<file path="src/rtl/ir_nec_decoder.sv">
`timescale 1ns/1ps
// ir_nec_decoder: NEC IR receiver decoder producing {addr, cmd} words with valid/repeat/error strobes.
// Optional feature macro IR_NEC_REPEAT_EN: when defined, NEC repeat codes re-announce the stored word.
module ir_nec_decoder #(
    parameter int CLK_HZ = 50000000
) (
    input  logic        clock,
    input  logic        reset,
    input  logic        ir_rx,
    output logic [15:0] ir_word,
    output logic        ir_valid,
    output logic        ir_repeat,
    output logic        ir_err,
    output logic        busy
);

    localparam int DIV = CLK_HZ / 1000000;
    localparam int PW  = (DIV > 1) ? $clog2(DIV) : 1;

    localparam logic [13:0] WIDTH_SAT   = 14'd12000;
    localparam logic [13:0] LEAD_M_MIN  = 14'd8000;
    localparam logic [13:0] LEAD_M_MAX  = 14'd10000;
    localparam logic [13:0] LEAD_S_MIN  = 14'd4000;
    localparam logic [13:0] LEAD_S_MAX  = 14'd5000;
    localparam logic [13:0] REP_S_MIN   = 14'd1800;
    localparam logic [13:0] REP_S_MAX   = 14'd2700;
    localparam logic [13:0] BIT_M_MIN   = 14'd400;
    localparam logic [13:0] BIT_M_MAX   = 14'd750;
    localparam logic [13:0] ZERO_S_MIN  = 14'd400;
    localparam logic [13:0] ZERO_S_MAX  = 14'd750;
    localparam logic [13:0] ONE_S_MIN   = 14'd1400;
    localparam logic [13:0] ONE_S_MAX   = 14'd1950;

    typedef enum logic [2:0] {
        S_IDLE,
        S_LEAD_MARK,
        S_LEAD_SPACE,
        S_BIT_MARK,
        S_BIT_SPACE,
        S_TRAIL_MARK
    } state_t;

    logic          r_sync1;
    logic          r_sync2;
    logic          r_mark;
    logic          r_mark_prev;
    logic [PW-1:0] r_pre;
    logic [13:0]   r_width;
    state_t        r_state;
    logic [31:0]   r_shift;
    logic [4:0]    r_bit;
    logic          r_rep;
    logic [15:0]   r_word;
    logic          r_valid;
    logic          r_err;

    logic          w_rise;
    logic          w_fall;
    logic          w_edge;
    logic          w_tick;
    logic          w_zero_s;
    logic          w_one_s;
    logic          w_unused;

    function automatic logic inWin(input logic [13:0] w, input logic [13:0] lo, input logic [13:0] hi);
        return (w >= lo) && (w <= hi);
    endfunction

    // Pin idles high, so the synchronizer resets to 1 and mark (carrier present) starts at 0.
    always_ff @(posedge clock or posedge reset) begin
        if (reset) begin
            r_sync1     <= 1'b1;
            r_sync2     <= 1'b1;
            r_mark      <= 1'b0;
            r_mark_prev <= 1'b0;
        end else begin
            r_sync1     <= ir_rx;
            r_sync2     <= r_sync1;
            r_mark      <= ~r_sync2;
            r_mark_prev <= r_mark;
        end
    end

    assign w_rise = r_mark & ~r_mark_prev;
    assign w_fall = ~r_mark & r_mark_prev;
    assign w_edge = w_rise | w_fall;
    assign w_tick = (r_pre == PW'(DIV - 1));

    // Every edge restarts both the prescaler phase and the width, keeping width error below 1 us.
    always_ff @(posedge clock or posedge reset) begin
        if (reset) begin
            r_pre   <= '0;
            r_width <= '0;
        end else if (w_edge) begin
            r_pre   <= '0;
            r_width <= '0;
        end else if (w_tick) begin
            r_pre <= '0;
            if (r_width < WIDTH_SAT) begin
                r_width <= r_width + 14'd1;
            end
        end else begin
            r_pre <= r_pre + 1'b1;
        end
    end

    assign w_zero_s = inWin(r_width, ZERO_S_MIN, ZERO_S_MAX);
    assign w_one_s  = inWin(r_width, ONE_S_MIN, ONE_S_MAX);
    assign w_unused = &{1'b0, r_shift[15:8]};

`ifdef IR_NEC_REPEAT_EN
    logic r_have_word;
    logic r_repeat;
`endif

    always_ff @(posedge clock or posedge reset) begin
        if (reset) begin
            r_state <= S_IDLE;
            r_shift <= '0;
            r_bit   <= '0;
            r_rep   <= 1'b0;
            r_word  <= '0;
            r_valid <= 1'b0;
            r_err   <= 1'b0;
`ifdef IR_NEC_REPEAT_EN
            r_have_word <= 1'b0;
            r_repeat    <= 1'b0;
`endif
        end else begin
            r_valid <= 1'b0;
            r_err   <= 1'b0;
`ifdef IR_NEC_REPEAT_EN
            r_repeat <= 1'b0;
`endif
            case (r_state)
                S_IDLE: begin
                    if (w_rise) begin
                        r_state <= S_LEAD_MARK;
                    end
                end
                // A bad leader mark is treated as noise and never reported as an error.
                S_LEAD_MARK: begin
                    if (w_fall) begin
                        r_state <= inWin(r_width, LEAD_M_MIN, LEAD_M_MAX) ? S_LEAD_SPACE : S_IDLE;
                    end else if (r_width > LEAD_M_MAX) begin
                        r_state <= S_IDLE;
                    end
                end
                S_LEAD_SPACE: begin
                    if (w_rise) begin
                        if (inWin(r_width, LEAD_S_MIN, LEAD_S_MAX)) begin
                            r_state <= S_BIT_MARK;
                            r_bit   <= '0;
                            r_shift <= '0;
                            r_rep   <= 1'b0;
                        end else if (inWin(r_width, REP_S_MIN, REP_S_MAX)) begin
`ifdef IR_NEC_REPEAT_EN
                            r_state <= S_TRAIL_MARK;
                            r_rep   <= 1'b1;
`else
                            r_state <= S_IDLE;
`endif
                        end else begin
                            r_state <= S_IDLE;
                            r_err   <= 1'b1;
                        end
                    end else if (r_width > LEAD_S_MAX) begin
                        r_state <= S_IDLE;
                        r_err   <= 1'b1;
                    end
                end
                S_BIT_MARK: begin
                    if (w_fall) begin
                        if (inWin(r_width, BIT_M_MIN, BIT_M_MAX)) begin
                            r_state <= S_BIT_SPACE;
                        end else begin
                            r_state <= S_IDLE;
                            r_err   <= 1'b1;
                        end
                    end else if (r_width > BIT_M_MAX) begin
                        r_state <= S_IDLE;
                        r_err   <= 1'b1;
                    end
                end
                // Bits arrive LSB first, so each new bit enters at the top and shifts down.
                S_BIT_SPACE: begin
                    if (w_rise) begin
                        if (w_zero_s || w_one_s) begin
                            r_shift <= {w_one_s, r_shift[31:1]};
                            r_bit   <= r_bit + 5'd1;
                            r_state <= (r_bit == 5'd31) ? S_TRAIL_MARK : S_BIT_MARK;
                        end else begin
                            r_state <= S_IDLE;
                            r_err   <= 1'b1;
                        end
                    end else if (r_width > ONE_S_MAX) begin
                        r_state <= S_IDLE;
                        r_err   <= 1'b1;
                    end
                end
                S_TRAIL_MARK: begin
                    if (w_fall) begin
                        r_state <= S_IDLE;
                        if (!inWin(r_width, BIT_M_MIN, BIT_M_MAX)) begin
                            r_err <= 1'b1;
                        end else if (r_rep) begin
`ifdef IR_NEC_REPEAT_EN
                            if (r_have_word) begin
                                r_valid  <= 1'b1;
                                r_repeat <= 1'b1;
                            end
`endif
                        end else if (r_shift[23:16] == ~r_shift[31:24]) begin
                            r_word  <= {r_shift[7:0], r_shift[23:16]};
                            r_valid <= 1'b1;
`ifdef IR_NEC_REPEAT_EN
                            r_have_word <= 1'b1;
`endif
                        end else begin
                            r_err <= 1'b1;
                        end
                    end else if (r_width > BIT_M_MAX) begin
                        r_state <= S_IDLE;
                        r_err   <= 1'b1;
                    end
                end
                default: begin
                    r_state <= S_IDLE;
                end
            endcase
        end
    end

    assign ir_word  = r_word;
    assign ir_valid = r_valid;
    assign ir_err   = r_err;
    assign busy     = (r_state != S_IDLE);
`ifdef IR_NEC_REPEAT_EN
    assign ir_repeat = r_repeat;
`else
    assign ir_repeat = 1'b0;
`endif

endmodule

</file>
<file path="config.mk">
export PLATFORM = ihp-sg13g2
export DESIGN_NAME = ir_nec_decoder
export DESIGN_NICKNAME = d
export VERILOG_FILES = /design/src/rtl/ir_nec_decoder.sv
export SDC_FILE = /design/constraint.sdc
export NUM_CORES = 1
export LEC_CHECK = 0
export BUFFER_PORTS_ARGS = -buffer_cell sg13g2_buf_2
export CORE_UTILIZATION = 55
export CTS_CLUSTER_SIZE = 4
export DETAILED_ROUTE_END_ITERATION = 6
export MAX_ROUTING_LAYER = Metal4
export PLACE_DENSITY_LB_ADDON = 0.15
export REMOVE_ABC_BUFFERS = 1
export SLEW_MARGIN = 5
export SYNTH_ARGS = -nofsm -noshare
export SYNTH_HDL_FRONTEND = slang
export SYNTH_SLANG_ARGS = --single-unit
</file>
<file path="constraint.sdc">
create_clock -name clock -period 2.6 [get_ports clock]
set_input_delay 0.52 -clock clock [delete_from_list [all_inputs] [get_ports clock]]
set_output_delay 0.52 -clock clock [all_outputs]
set_load 0.02 [all_outputs]
</file>
# After elaboration in Yosys (flattened, before gate mapping)
# Index checks and enable logic that the tools add are counted.
dict set report totals {
  register_bits 82
  output_inout_bits 20
  romBits 0
  in_bits 3
  memories 0
  ram_bits 0
  latch_bits 0
  elab_cells 117
}
dict set report op_classes {
  order_cmp 15
  bitwise_logic 7
  reduce_logical 15
  addsub 3
  shifts 0
  n_mul 0
  div_mod_pow 0
  eq_ne 16
  muxes 49
}
# op count
set ops {}
lappend ops {{2-to-1 mux 32 bit} 4}
lappend ops {{case mux 32 bit (2 select lines)} 1}
lappend ops {{2-to-1 mux 14 bit} 3}
lappend ops {{2-to-1 mux 3 bit} 13}
lappend ops {{>= comparator 14 x 11 -> 1 bit (second input constant)} 2}
lappend ops {{2-to-1 mux 5 bit} 4}
lappend ops {{case mux 3 bit (6 select lines)} 1}
lappend ops {{2-to-1 mux 1 bit} 17}
lappend ops {{adder 14 x 1 -> 14 bit (second input constant)} 1}
lappend ops {{>= comparator 14 x 12 -> 1 bit (second input constant)} 1}
lappend ops {{>= comparator 14 x 13 -> 1 bit (second input constant)} 1}
lappend ops {{>= comparator 14 x 9 -> 1 bit (second input constant)} 1}
lappend ops {{greater-than comparator 14 x 10 -> 1 bit (second input constant)} 1}
lappend ops {{greater-than comparator 14 x 11 -> 1 bit (second input constant)} 1}
lappend ops {{greater-than comparator 14 x 13 -> 1 bit (second input constant)} 1}
lappend ops {{greater-than comparator 14 bit (second input constant)} 1}
lappend ops {{less-or-equal comparator 14 x 10 -> 1 bit (second input constant)} 1}
lappend ops {{less-or-equal comparator 14 x 11 -> 1 bit (second input constant)} 1}
lappend ops {{less-or-equal comparator 14 x 12 -> 1 bit (second input constant)} 1}
lappend ops {{less-or-equal comparator 14 x 13 -> 1 bit (second input constant)} 1}
lappend ops {{less-or-equal comparator 14 bit (second input constant)} 1}
lappend ops {{< comparator 14 bit (second input constant)} 1}
lappend ops {{2-to-1 mux 6 bit} 2}
lappend ops {{!= test 2 bit (second input constant)} 5}
lappend ops {{24 further kinds} 39}

# Depth between registers and ports, before layout
# Gate-level depths: netlist of the first run.
dict set report depth {
  ltp_word 6
  ltp_mapped 10
  depth_no_buf 6
}

# Worst setup path before layout of the first run
# OpenSTA, ideal clock, no wires.
dict set report synth_timing {
  path_kind {register to register}
  startpoint {register r_width[4]}
  endpoint {register r_bit[2]}
  period_less_slack_ps 1304
  setup_ps 119
  t_arrival_ps 1185
  slack_ps 1296
  stages_incl_launch_ff 10
  n_path_buf 3
  required_time_ps 2481
  path_cell_list {dfrbpq_1 > buf_8 > or3_1 > nor4_2 > a221oi_1 > buf_4 > or4_1 > buf_4 > and2_1 > a21o_1}
}
dict set report synth_via {
  elab_chain_len 5
  word_cells_on_any_way 13
  cone_classes {6 x order compare; 2 x eq/ne; 5 x reduce/logical}
}
# element line
set synth_rtl {}
lappend synth_rtl {{start: declaration} 48} ;# logic [13:0] r_width;
lappend synth_rtl {{start signal: assignment} 100} ;# r_width <= r_width + 14'd1;
lappend synth_rtl {{>= comparator 14 x 9 -> 1 bit, or another cell as far along} 66} ;# return (w >= lo) && (w <= hi);
lappend synth_rtl {{logical AND 1 bit} 66}
lappend synth_rtl {{logical OR 1 bit} 188} ;# if (w_zero_s || w_one_s) begin
lappend synth_rtl {{!= test 2 bit (no line)} --}
lappend synth_rtl {{AND reduction 5 bit (no line) (*)} --}
lappend synth_rtl {{end signal: assignment} 190} ;# r_bit <= r_bit + 5'd1;
lappend synth_rtl {{end: declaration} 51} ;# logic [4:0] r_bit;
# Every way passes the cells marked *; elsewhere a longest branch is shown, timed or not.
# A chain may end at the register's enable or synchronous reset.

# Worst setup path after layout of the first run
dict set report layout_timing {
  startpoint {register r_width[9]}
  endpoint {register r_shift[18]}
}
dict set report layout_via {
  elab_chain_len 5
  word_cells_on_any_way 13
  cone_classes {6 x order compare; 2 x eq/ne; 5 x reduce/logical}
}
# element line
set layout_rtl {}
lappend layout_rtl {{>= comparator 14 x 9 -> 1 bit, or another cell as far along} 66}
lappend layout_rtl {{logical AND 1 bit} 66}
lappend layout_rtl {{logical OR 1 bit} 188}
lappend layout_rtl {{!= test 2 bit (no line)} --}
lappend layout_rtl {{AND reduction 5 bit (no line) (*)} --}
lappend layout_rtl {{end signal: assignment} 189} ;# r_shift <= {w_one_s, r_shift[31:1]};
lappend layout_rtl {{end: declaration} 50} ;# logic [31:0] r_shift;
# Marked as above.

==> impl_metrics.py, run 1 <==
metrics = {
    "outcome": {
        "status": "finished, violations left",
        "violations": "max-fanout violations",
    },
    "setup_path": {
        "crit_required_ps": 2800,
        "crit_path_max_fanout": 8,
        "cp_common_cell": "buf_1",
        "crit_chain": "buf_1, nand4_1, nand2_1, a21oi_2, a22oi_1, buf_1, buf_1, buf_1, nand3_1, o21ai_1",
        "critPathArrivalTime_ps": 2060,
        "reg2reg_depth": 10,
        "critPathTopFamily": "buffers and inverters",
        "r2r-start": "r_width[9]",
        "startpoint_type": "register",
        "slowest_delay_ps": 270,
        "cp-startpoint": "r_width[9]",
        "criticalPathCategory": "register to register",
        "cp.buffers_inverters": 4,
        "crit_cells": 10,
        "endpoint_kind": "register",
        "critical_path.slowest_cell": "dfrbpq_1",
    },
    "floorplanning": {
        "die_w_um": 154.4,
        "tapCellCount": 0,
        "start_util": 0.5622,
        "rows": 31,
        "die_area_um2": 23840,
        "ioPinCount": 23,
        "die_h_um": 154.4,
        "core_um2": 13950,
    },
    "placed_design": {
        "placed_area_um2": 7860,
        "hpwlAfterDp_mm": 8.781,
        "port_buffers": 21,
        "preCtsSetupSlack_ps": 768.0,
        "place_congestion": 0.5807,
    },
    "timing": {
        "finalClockSkew_ps": 5.872,
        "rsz0062_at_grt": "false",
        "finalHoldViolations": 0,
        "setup_viol": 0,
        "fin_ws_ps": 738.3,
        "worstMarginPinSlew_ps": 369.7,
        "post-route-period-util": 0.7160,
        "fin_crit_ps": 1862,
        "fin_setup_tns_ps": 0,
        "fanout_violations": 1,
        "fmax_mhz": 537.2,
        "slew_headroom": 0.8526,
        "slew_viol_final": 0,
    },
    "final_layout": {
        "nets": 515,
        "antennaDiodeCount": 0,
        "drive_above_1_share": 0.08588,
        "syn2layout_area_growth_pct": 6.201,
        "finalInstanceArea_um2": 8328,
        "num-fill-cells": 746,
    },
    "pwr": {
        "ir_drop_uv": 4757,
        "p_switching_mw": 0.4555,
        "fin_total_pwr_mw": 2.731,
        "p_seq_frac": 0.642,
        "combinationalPowerShare": 0.054,
        "p_leak_nw": 389.2,
        "p_int_mw": 2.275,
        "switching_share": 0.1668,
        "clockPowerShare": 0.303,
        "p_per_area_nw_per_um2": 327.9,
    },
    "routing": {
        "viasPerCell": 6.303,
        "detail-route-antenna-nets": 0,
        "dr_total_vias": 3303,
        "wl_per_cell_um": 23.15,
        "drtPass1Iterations": 4,
        "drt_iter0_markers": 221,
        "drcViolationCount": 0,
        "routed_wl_mm": 12.13,
    },
    "clocking": {
        "postCtsHoldBufs": 0,
        "cts.sinks": 82,
        "clk_latency_ps": 340,
        "cts-buffers-inserted": 17,
        "clk_pin_slew_worst_paths_ps": 40,
        "clk_path_buf_depth": 2,
        "tritoncts": "built",
        "cts_root_buf": "buf_4",
        "htree_levels": 4,
        "cts_resized": 0,
        "cts_setup_buffers": 0,
    },
    "global_route": {
        "overflow": 0,
        "grt_max_degree": 17,
        "antenna_found_initial": 0,
        "grt.total_usage": 0.1029,
        "grt_pass1_wl_mm": 20.74,
        "grt_pass1_vias": 3494,
    },
    "flow_run": {
        "max_cap_viol_count": 0,
    },
    "yosys": {
        "synth_area_leader_cell": "dfrbpq_1",
        "synth_warnings": 1,
        "synth_area_per_cell_um2": 16.83,
        "synth_common_cells": "82 x dfrbpq_1, 53 x o21ai_1, 46 x nand3_1, 44 x inv_1, 28 x nor2_1",
        "synth_most_common_cell": "dfrbpq_1",
        "synth.ff_latch_count": 82,
        "ys_types": 35,
        "syn_inst": 466,
        "synth.top_cells.by_area": "dfrbpq_1 51%, o21ai_1 6.1%, nand3_1 5.3%",
        "synth_ff_type": "dfrbpq_1",
        "netlist.area_leader.share": 0.5123,
        "synthesis.area_um2": 7842,
        "seq_area_frac_synth": 0.5123,
    },
    "worst_hold_path": {
        "hold_start": "r_sync1",
        "min_delay_path_depth": 0,
        "hp-class": "register to register",
    },
}
per-layer routing:
layer,GRT usage,vias up,routed length [µm]
Metal2,0.1863,1484,6400
Metal5,-,-,0
Metal4,0,0,306
Metal1,-,1747,-
Metal3,0.1179,72,5425
per-stage QoR:
| stage | hold slack, ps | utilization | cells |
|---|---|---|---|
| final | 195.3 | 0.5970 | 524 |
| after global routing | 204.4 | 0.5970 | 524 |
| after CTS | 195.9 | 0.5970 | 524 |
| after detailed placement | 184.8 | 0.5635 | 493 |
| after global placement | 185.8 | 0.5635 | 493 |
| after floorplan | 183.6 | - | 429 |
path summary, 6_finish.rpt:
check	to	slack, ps
max	r_shift[18]	740
min	r_sync2	200
max reg2reg	r_shift[18]	740
min reg2reg	r_sync2	200
max in group asynchronous	ir_word[9]	1380
min in group asynchronous	r_pre[3]	540
sequential cells by signal, indices dropped and copies added (netlist names), 3 cells and up:
signal,flops
ir_word,16
r_state,3
r_bit,5
r_shift,32
r_width,14
r_pre,6
cell usage in the layout (no fill, tap or decap):
master	netlist	final
a21oi_2	1	1
buf_2	13	22
a221oi_1	6	6
nor2b_1	6	6
nand2_1	24	24
a21oi_1	20	20
buf_4	11	1
nand3_1	46	46
nand3b_1	2	2
nand2_2	1	1
buf_8	7	16
a21o_1	7	7
buf_1	6	42
and3_1	2	2
nor4_1	3	3
nor3_1	11	11
o21ai_1	53	53
or3_1	8	8
dfrbpq_1	82	82
or2_1	7	7
xor2_1	7	7
nand4_1	8	8
and4_1	3	3
and2_1	12	12
inv_1	44	58
nor2_1	28	28
a22oi_1	5	5
mux2_1	16	16
xnor2_1	14	14
nor4_2	1	1
tielo	1	1
nor2_2	1	1
nand2b_1	6	6
or4_1	2	2
nor2b_2	2	2
final cells by class:
type,count,area (µm²),share of cell area
Clock buffer,17,391.9,0.04706
Clock inverter,14,76.20,0.009150
Tie cell,1,7.258,0.0008715
Multi-Input combinational cell,302,3092,0.3712
Timing Repair Buffer,64,504.4,0.06057
Inverter,44,239.5,0.02876
Sequential cell,82,4017,0.4824
power groups by stage:
stage	registers [mW]	logic [mW]	clock network [mW]
6_report	1.75	0.148	0.829
5_1_grt	1.76	0.165	0.902
4_1_cts	1.75	0.148	0.851
3_5_place_dp	1.77	0.147	0
3_3_place_gp	1.77	0.146	0
2_1_floorplan	1.78	0.0987	0
cells by family after synthesis:
logic type,after synthesis,share of synthesized area
AND/OR/NAND/NOR,173,0.2027
AO/OA/AOI/OAI,92,0.1157
flip-flops,82,0.5123
buffers and inverters,81,0.09255
XOR/XNOR,21,0.03887
multiplexers,16,0.03702
other,1,0.0009255
Note: power is estimated with default switching activity, not from simulation.
==> run 2, diff against run 1 <==
==> constraint.sdc (replaced) <==
create_clock -name clock -period 1.5 [get_ports clock]
set_input_delay 0.3 -clock clock [delete_from_list [all_inputs] [get_ports clock]]
set_output_delay 0.3 -clock clock [all_outputs]
set_load 0.02 [all_outputs]
==> run 2 against run 1 <==
Effect of this change:
- the run still ends with max-fanout violations unresolved
- largest cell class unchanged
- clock skew fell by 1.4 ps
- global-route usage barely moved
- first-iteration DRC count is 21% higher
==> impl_metrics.py, run 2 (synthesis gave the netlist of run 1 again) <==
metrics = {
    "final_layout": {
        "final_cell_mix": "72 x dfrbpq_1, 58 x inv_1, 53 x o21ai_1",
        "syn2layout_area_growth_pct": 10.41,
        "nets": 540,
        "antennaDiodeCount": 0,
        "drive_above_1_share": 0.1366,
        "fin_cells": 549,
        "regMostFlops": "r_shift",
        "largest_register_ffs": 32,
        "final_common_cell": "dfrbpq_1",
        "num-fill-cells": 733,
        "finalInstanceArea_um2": 8658,
    },
    "placed_design": {
        "dp_cells": 513,
        "placed_area_um2": 8119,
        "place_congestion": 0.5777,
        "hpwlAfterDp_mm": 9.194,
        "port_buffers": 21,
    },
    "outcome": {
        "status": "finished, violations left",
        "violations": "max-fanout violations",
    },
    "routing": {
        "drt_iter0_markers": 267,
        "drcViolationCount": 0,
        "viasPerCell": 6.242,
        "dr_total_vias": 3427,
        "metal4_length_um": 334,
        "drtPass1Iterations": 4,
        "routed_wl_mm": 12.31,
        "metal3WireLength_mm": 5.586,
        "metal2Wirelength_mm": 6.392,
        "highest_layer": "Metal4",
        "wl_per_cell_um": 22.43,
        "detail-route-antenna-nets": 0,
    },
    "setup_path": {
        "endpoint_kind": "register",
        "crit_required_ps": 1710,
        "reg2reg_slack_ps": 90,
        "worstReg2RegEnd": "r_shift[4]",
        "r2r-start": "r_width[2]",
        "criticalPathCategory": "register to register",
        "critPathArrivalTime_ps": 1620,
        "reg2reg_depth": 9,
        "crit_path_max_fanout": 8,
        "startpoint_type": "register",
    },
    "floorplanning": {
        "tapCellCount": 0,
        "ioPinCount": 23,
        "die_h_um": 154.4,
        "die_area_um2": 23840,
        "core_um2": 13950,
        "start_util": 0.5622,
        "rows": 31,
        "die_w_um": 154.4,
    },
    "worst_hold_path": {
        "hold_end": "r_sync1",
        "hold_start": "ir_rx",
        "min_delay_path_depth": 2,
        "hp-class": "primary input to register",
    },
    "global_route": {
        "grt_max_degree": 17,
        "grt_pass1_wl_mm": 20.63,
        "overflow": 0,
        "grt_pass1_vias": 3489,
        "grt.total_usage": 0.1027,
        "antenna_found_initial": 0,
    },
    "clocking": {
        "tritoncts": "built",
        "clk_pin_slew_worst_paths_ps": 30,
        "cts-buffers-inserted": 17,
        "postCtsHoldBufs": 0,
        "htree_levels": 4,
        "cts_root_buf": "buf_4",
        "clk_path_buf_depth": 2,
        "cts.sinks": 82,
        "clk_latency_ps": 340,
    },
    "timing": {
        "slew_viol_final": 0,
        "worstMarginPinSlew_ps": 346.2,
        "hold_slack_ps": 70.43,
        "fmax_mhz": 710.8,
        "slew_headroom": 0.8619,
        "fin_crit_ps": 1407,
        "setup_viol": 0,
        "finalHoldViolations": 0,
        "fanout_violations": 1,
        "post-route-period-util": 0.9380,
        "finalClockSkew_ps": 4.459,
    },
    "pwr": {
        "ir_drop_uv": 6677,
        "p_leak_nw": 376.1,
        "fin_total_pwr_mw": 4.739,
        "p_per_area_nw_per_um2": 547.3,
    },
    "flow_run": {
        "max_cap_viol_count": 0,
    },
}
[run 2: worst max-delay path by stage]
| stage | from | endpoint | slack, ps |
|---|---|---|---|
| 3_5_place_dp | r_width[0] | r_shift[1] | 20 |
| 6_report | r_width[2] | r_shift[4] | 90 |
| 4_1_cts | r_width[7] | r_shift[23] | 20 |
| 3_3_place_gp | r_width[0] | r_shift[0] | 60 |
| 2_1_floorplan | r_width[0] | r_bit[2] | -1100 |
| 5_1_grt | r_width[2] | r_shift[4] | -5 |
[run 2: critical path: stages (launching register included)]
cell and delay [ps]:
dfrbpq_2 230, and4_1 190, a21o_1 130, a21oi_1 90
a22oi_1 170, buf_8 130, buf_4 110, buf_8 90
nand3_1 90, o21ai_1 50
[run 2: timing repair]
action | in CTS | in global routing
setup endpoints to repair | 4 | 51
setup buffers | 0 | 5
pin swaps | 1 | 7
resized for setup | 1 | 16
[run 2: layout make-up]
type                       count  area [µm²]  area share
sequential                    82        4035      0.4661
clock inverter                14       76.20    0.008801
inverter                      44       239.5     0.02766
timing repair buffer          89       816.5     0.09430
tie                            1       7.258   0.0008382
clock buffer                  17       391.9     0.04526
multi-input combinational    302        3092      0.3571
[run 2: per-layer routing]
layer   global-route usage  up-vias
Metal5                   -        -
Metal2              0.1855     1553
Metal3              0.1176       77
Metal4           0.0005755        0
Metal1                   -     1797
[run 2: power breakdown]
group | switching (mW) | internal, mW
combinational | 0.168 | 0.107
sequential | 0.0239 | 3.01
clock | 0.596 | 0.832
[run 2: metrics by stage]
| stage | setup WS, ps | utilization | TNS (ps) |
|---|---|---|---|
| floorplan | -1098 | - | -76400 |
| global placement | 60.12 | 0.5821 | 0 |
| detailed placement | 24.92 | 0.5821 | 0 |
| CTS | 24.01 | 0.6158 | 0 |
| global route | -4.547 | 0.6207 | -4.547 |
| finish | 93.04 | 0.6207 | 0 |
==> run 3, diff against run 2 <==
--- a/config.mk
+++ b/config.mk
@@ -6,7 +6,9 @@
 export NUM_CORES = 1
 export LEC_CHECK = 0
 export BUFFER_PORTS_ARGS = -buffer_cell sg13g2_buf_2
-export CORE_UTILIZATION = 55
+export CELL_PAD_IN_SITES_DETAIL_PLACEMENT = 0
+export CELL_PAD_IN_SITES_GLOBAL_PLACEMENT = 2
+export CORE_UTILIZATION = 38
 export CTS_CLUSTER_SIZE = 4
 export DETAILED_ROUTE_END_ITERATION = 6
 export MAX_ROUTING_LAYER = Metal4
==> run 3 against run 2 <==
Effect of this change:
- count of clock-buffer cells in the layout did not move
- power up 20%
- cell count grew 2.6%
- sequential share of layout area is 2.6 points lower
- clock skew grew 3.4 ps
- design area rose by 5.7%
- flip-flop and latch count unchanged
- the run still ends with max-fanout violations unresolved
- largest power group unchanged
==> impl_metrics.py, run 3 (synthesis gave the netlist of run 1 again) <==
metrics = {
    "floorplanning": {
        "die_h_um": 178.7,
        "tapCellCount": 0,
        "start_util": 0.3920,
        "ioPinCount": 23,
        "die_w_um": 178.7,
        "rows": 37,
        "die_area_um2": 31920,
        "core_um2": 20010,
    },
    "final_layout": {
        "largest_register_ffs": 32,
        "num-fill-cells": 1192,
        "syn2layout_area_growth_pct": 16.73,
        "regMostFlops": "r_shift",
        "finalInstanceArea_um2": 9154,
        "nets": 554,
        "antennaDiodeCount": 0,
        "fin_cells": 563,
        "post-route-util": 0.4576,
        "final_common_cell": "dfrbpq_1",
        "regArea_um2": 4026,
        "final_cell_mix": "77 x dfrbpq_1, 63 x buf_1, 58 x inv_1",
        "multi_input_area_um2": 3106,
        "drive_above_1_share": 0.1279,
    },
    "outcome": {
        "violations": "max-fanout violations",
        "status": "finished, violations left",
    },
    "timing": {
        "setup_viol": 0,
        "slew_viol_final": 0,
        "worstMarginPinSlew_ps": 253.9,
        "fmax_mhz": 687.9,
        "slew_headroom": 0.8988,
        "finalClockSkew_ps": 7.892,
        "fanout_violations": 1,
        "fin_crit_ps": 1454,
        "hold_slack_ps": 120.2,
        "finalHoldViolations": 0,
        "post-route-period-util": 0.9691,
    },
    "global_route": {
        "antenna_found_initial": 0,
        "grt_max_degree": 17,
        "overflow": 0,
        "grt_pass1_vias": 3576,
        "grt_pass1_wl_mm": 21.64,
        "grt.total_usage": 0.08175,
    },
    "flow_run": {
        "max_cap_viol_count": 0,
    },
    "worst_hold_path": {
        "hp-class": "primary input to register",
        "hold_end": "r_sync1",
        "min_delay_path_depth": 2,
        "hold_start": "ir_rx",
    },
    "setup_path": {
        "endpoint_kind": "register",
        "worstReg2RegEnd": "r_bit[1]",
        "reg2reg_depth": 10,
        "cp.buffers_inverters": 4,
        "criticalPathCategory": "register to register",
        "crit_chain": "nor2b_2, nand3_1, buf_1, nor2_1, a22oi_1, buf_8, buf_8, buf_1, nand2b_1, a22oi_1",
        "reg2reg_slack_ps": 50,
        "critical_path.slowest_cell": "nand3_1",
        "crit_required_ps": 1660,
        "slowest_delay_ps": 210,
        "r2r-start": "r_mark",
        "critPathTopFamily": "simple AND/OR/NAND/NOR gates",
        "crit_path_max_fanout": 8,
        "startpoint_type": "register",
        "critPathArrivalTime_ps": 1620,
    },
    "clocking": {
        "postCtsHoldBufs": 0,
        "htree_levels": 4,
        "cts_root_buf": "buf_8",
        "clk_pin_slew_worst_paths_ps": 30,
        "cts.sinks": 82,
        "cts-buffers-inserted": 17,
        "tritoncts": "built",
        "clk_latency_ps": 300,
        "clk_path_buf_depth": 2,
    },
    "pwr": {
        "p_leak_nw": 730.8,
        "fin_total_pwr_mw": 5.679,
        "p_per_area_nw_per_um2": 620.4,
        "ir_drop_uv": 6912,
    },
    "placed_design": {
        "dp_cells": 521,
        "port_buffers": 21,
        "hpwlAfterDp_mm": 9.751,
        "place_congestion": 0.5652,
        "placed_area_um2": 8216,
    },
    "routing": {
        "detail-route-antenna-nets": 0,
        "drtPass1Iterations": 4,
        "drcViolationCount": 0,
        "wl_per_cell_um": 23.36,
        "routed_wl_mm": 13.15,
        "drt_iter0_markers": 123,
        "viasPerCell": 6.016,
        "dr_total_vias": 3387,
    },
}
## run 3: cell types whose count changed in the layout (fill, tap and decap cells not counted), moves of 2 or more
cell / delta
buf_8: -13
buf_1: +16
dfrbpq_1: +5
dfrbpq_2: -5
buf_16: +16
buf_2: -5
nand2_2: +2
nand2_1: -2
## run 3: final cells by class
class                      instances  area share
sequential                        82      0.4398
clock inverter                    14    0.008325
multi-input combinational        302      0.3393
clock buffer                      17     0.08186
tie                                1   0.0007929
inverter                          44     0.02616
timing repair buffer             103      0.1037
## run 3: power breakdown
group	switching (mW)	total, mW	internal, mW
Sequential	0.0282	3.05	3.02
Clock	0.731	2.35	1.62
Combinational	0.166	0.280	0.114
## run 3: metrics by stage
| stage | worst slack, ps | setup TNS [ps] |
|---|---|---|
| after global placement | 11.94 | 0 |
| after global routing | -17.84 | -63.35 |
| after detailed placement | 23.92 | 0 |
| after CTS | 23.51 | 0 |
| after floorplan | -1098 | -76400 |
| final | 46.34 | 0 |
## run 3: worst max-delay path by stage
stage | start | to | cells past startpoint
2_1_floorplan | r_width[0] | r_bit[2] | 6
3_3_place_gp | r_width[7] | ir_word[1] | 8
3_5_place_dp | r_width[7] | ir_word[15] | 8
4_1_cts | r_width[7] | ir_word[1] | 8
5_1_grt | r_width[7] | r_shift[6] | 9
6_report | r_mark | r_bit[1] | 10
## run 3: timing repair
item / 4_1_cts / 5_1_grt
endpoints found under the setup margin: 0 / 58
resized for setup: 0 / 11
setup buffers: 0 / 11
## run 3: worst reg2reg max path: cells and delay by family (launching register included)
kind / cells / stage delay [ps]
and+or+nand+nor: 4 / 540
buffers and inverters: 4 / 410
AOI/OAI and AO/OA: 2 / 180
DFF: 1 / 200
## run 3: routing by layer
| metal | GRT usage | wire length, µm |
|---|---|---|
| Metal2 | 0.1360 | 6779 |
| Metal3 | 0.1032 | 6248 |
| Metal4 | 0 | 123 |
| Metal5 | - | 0 |
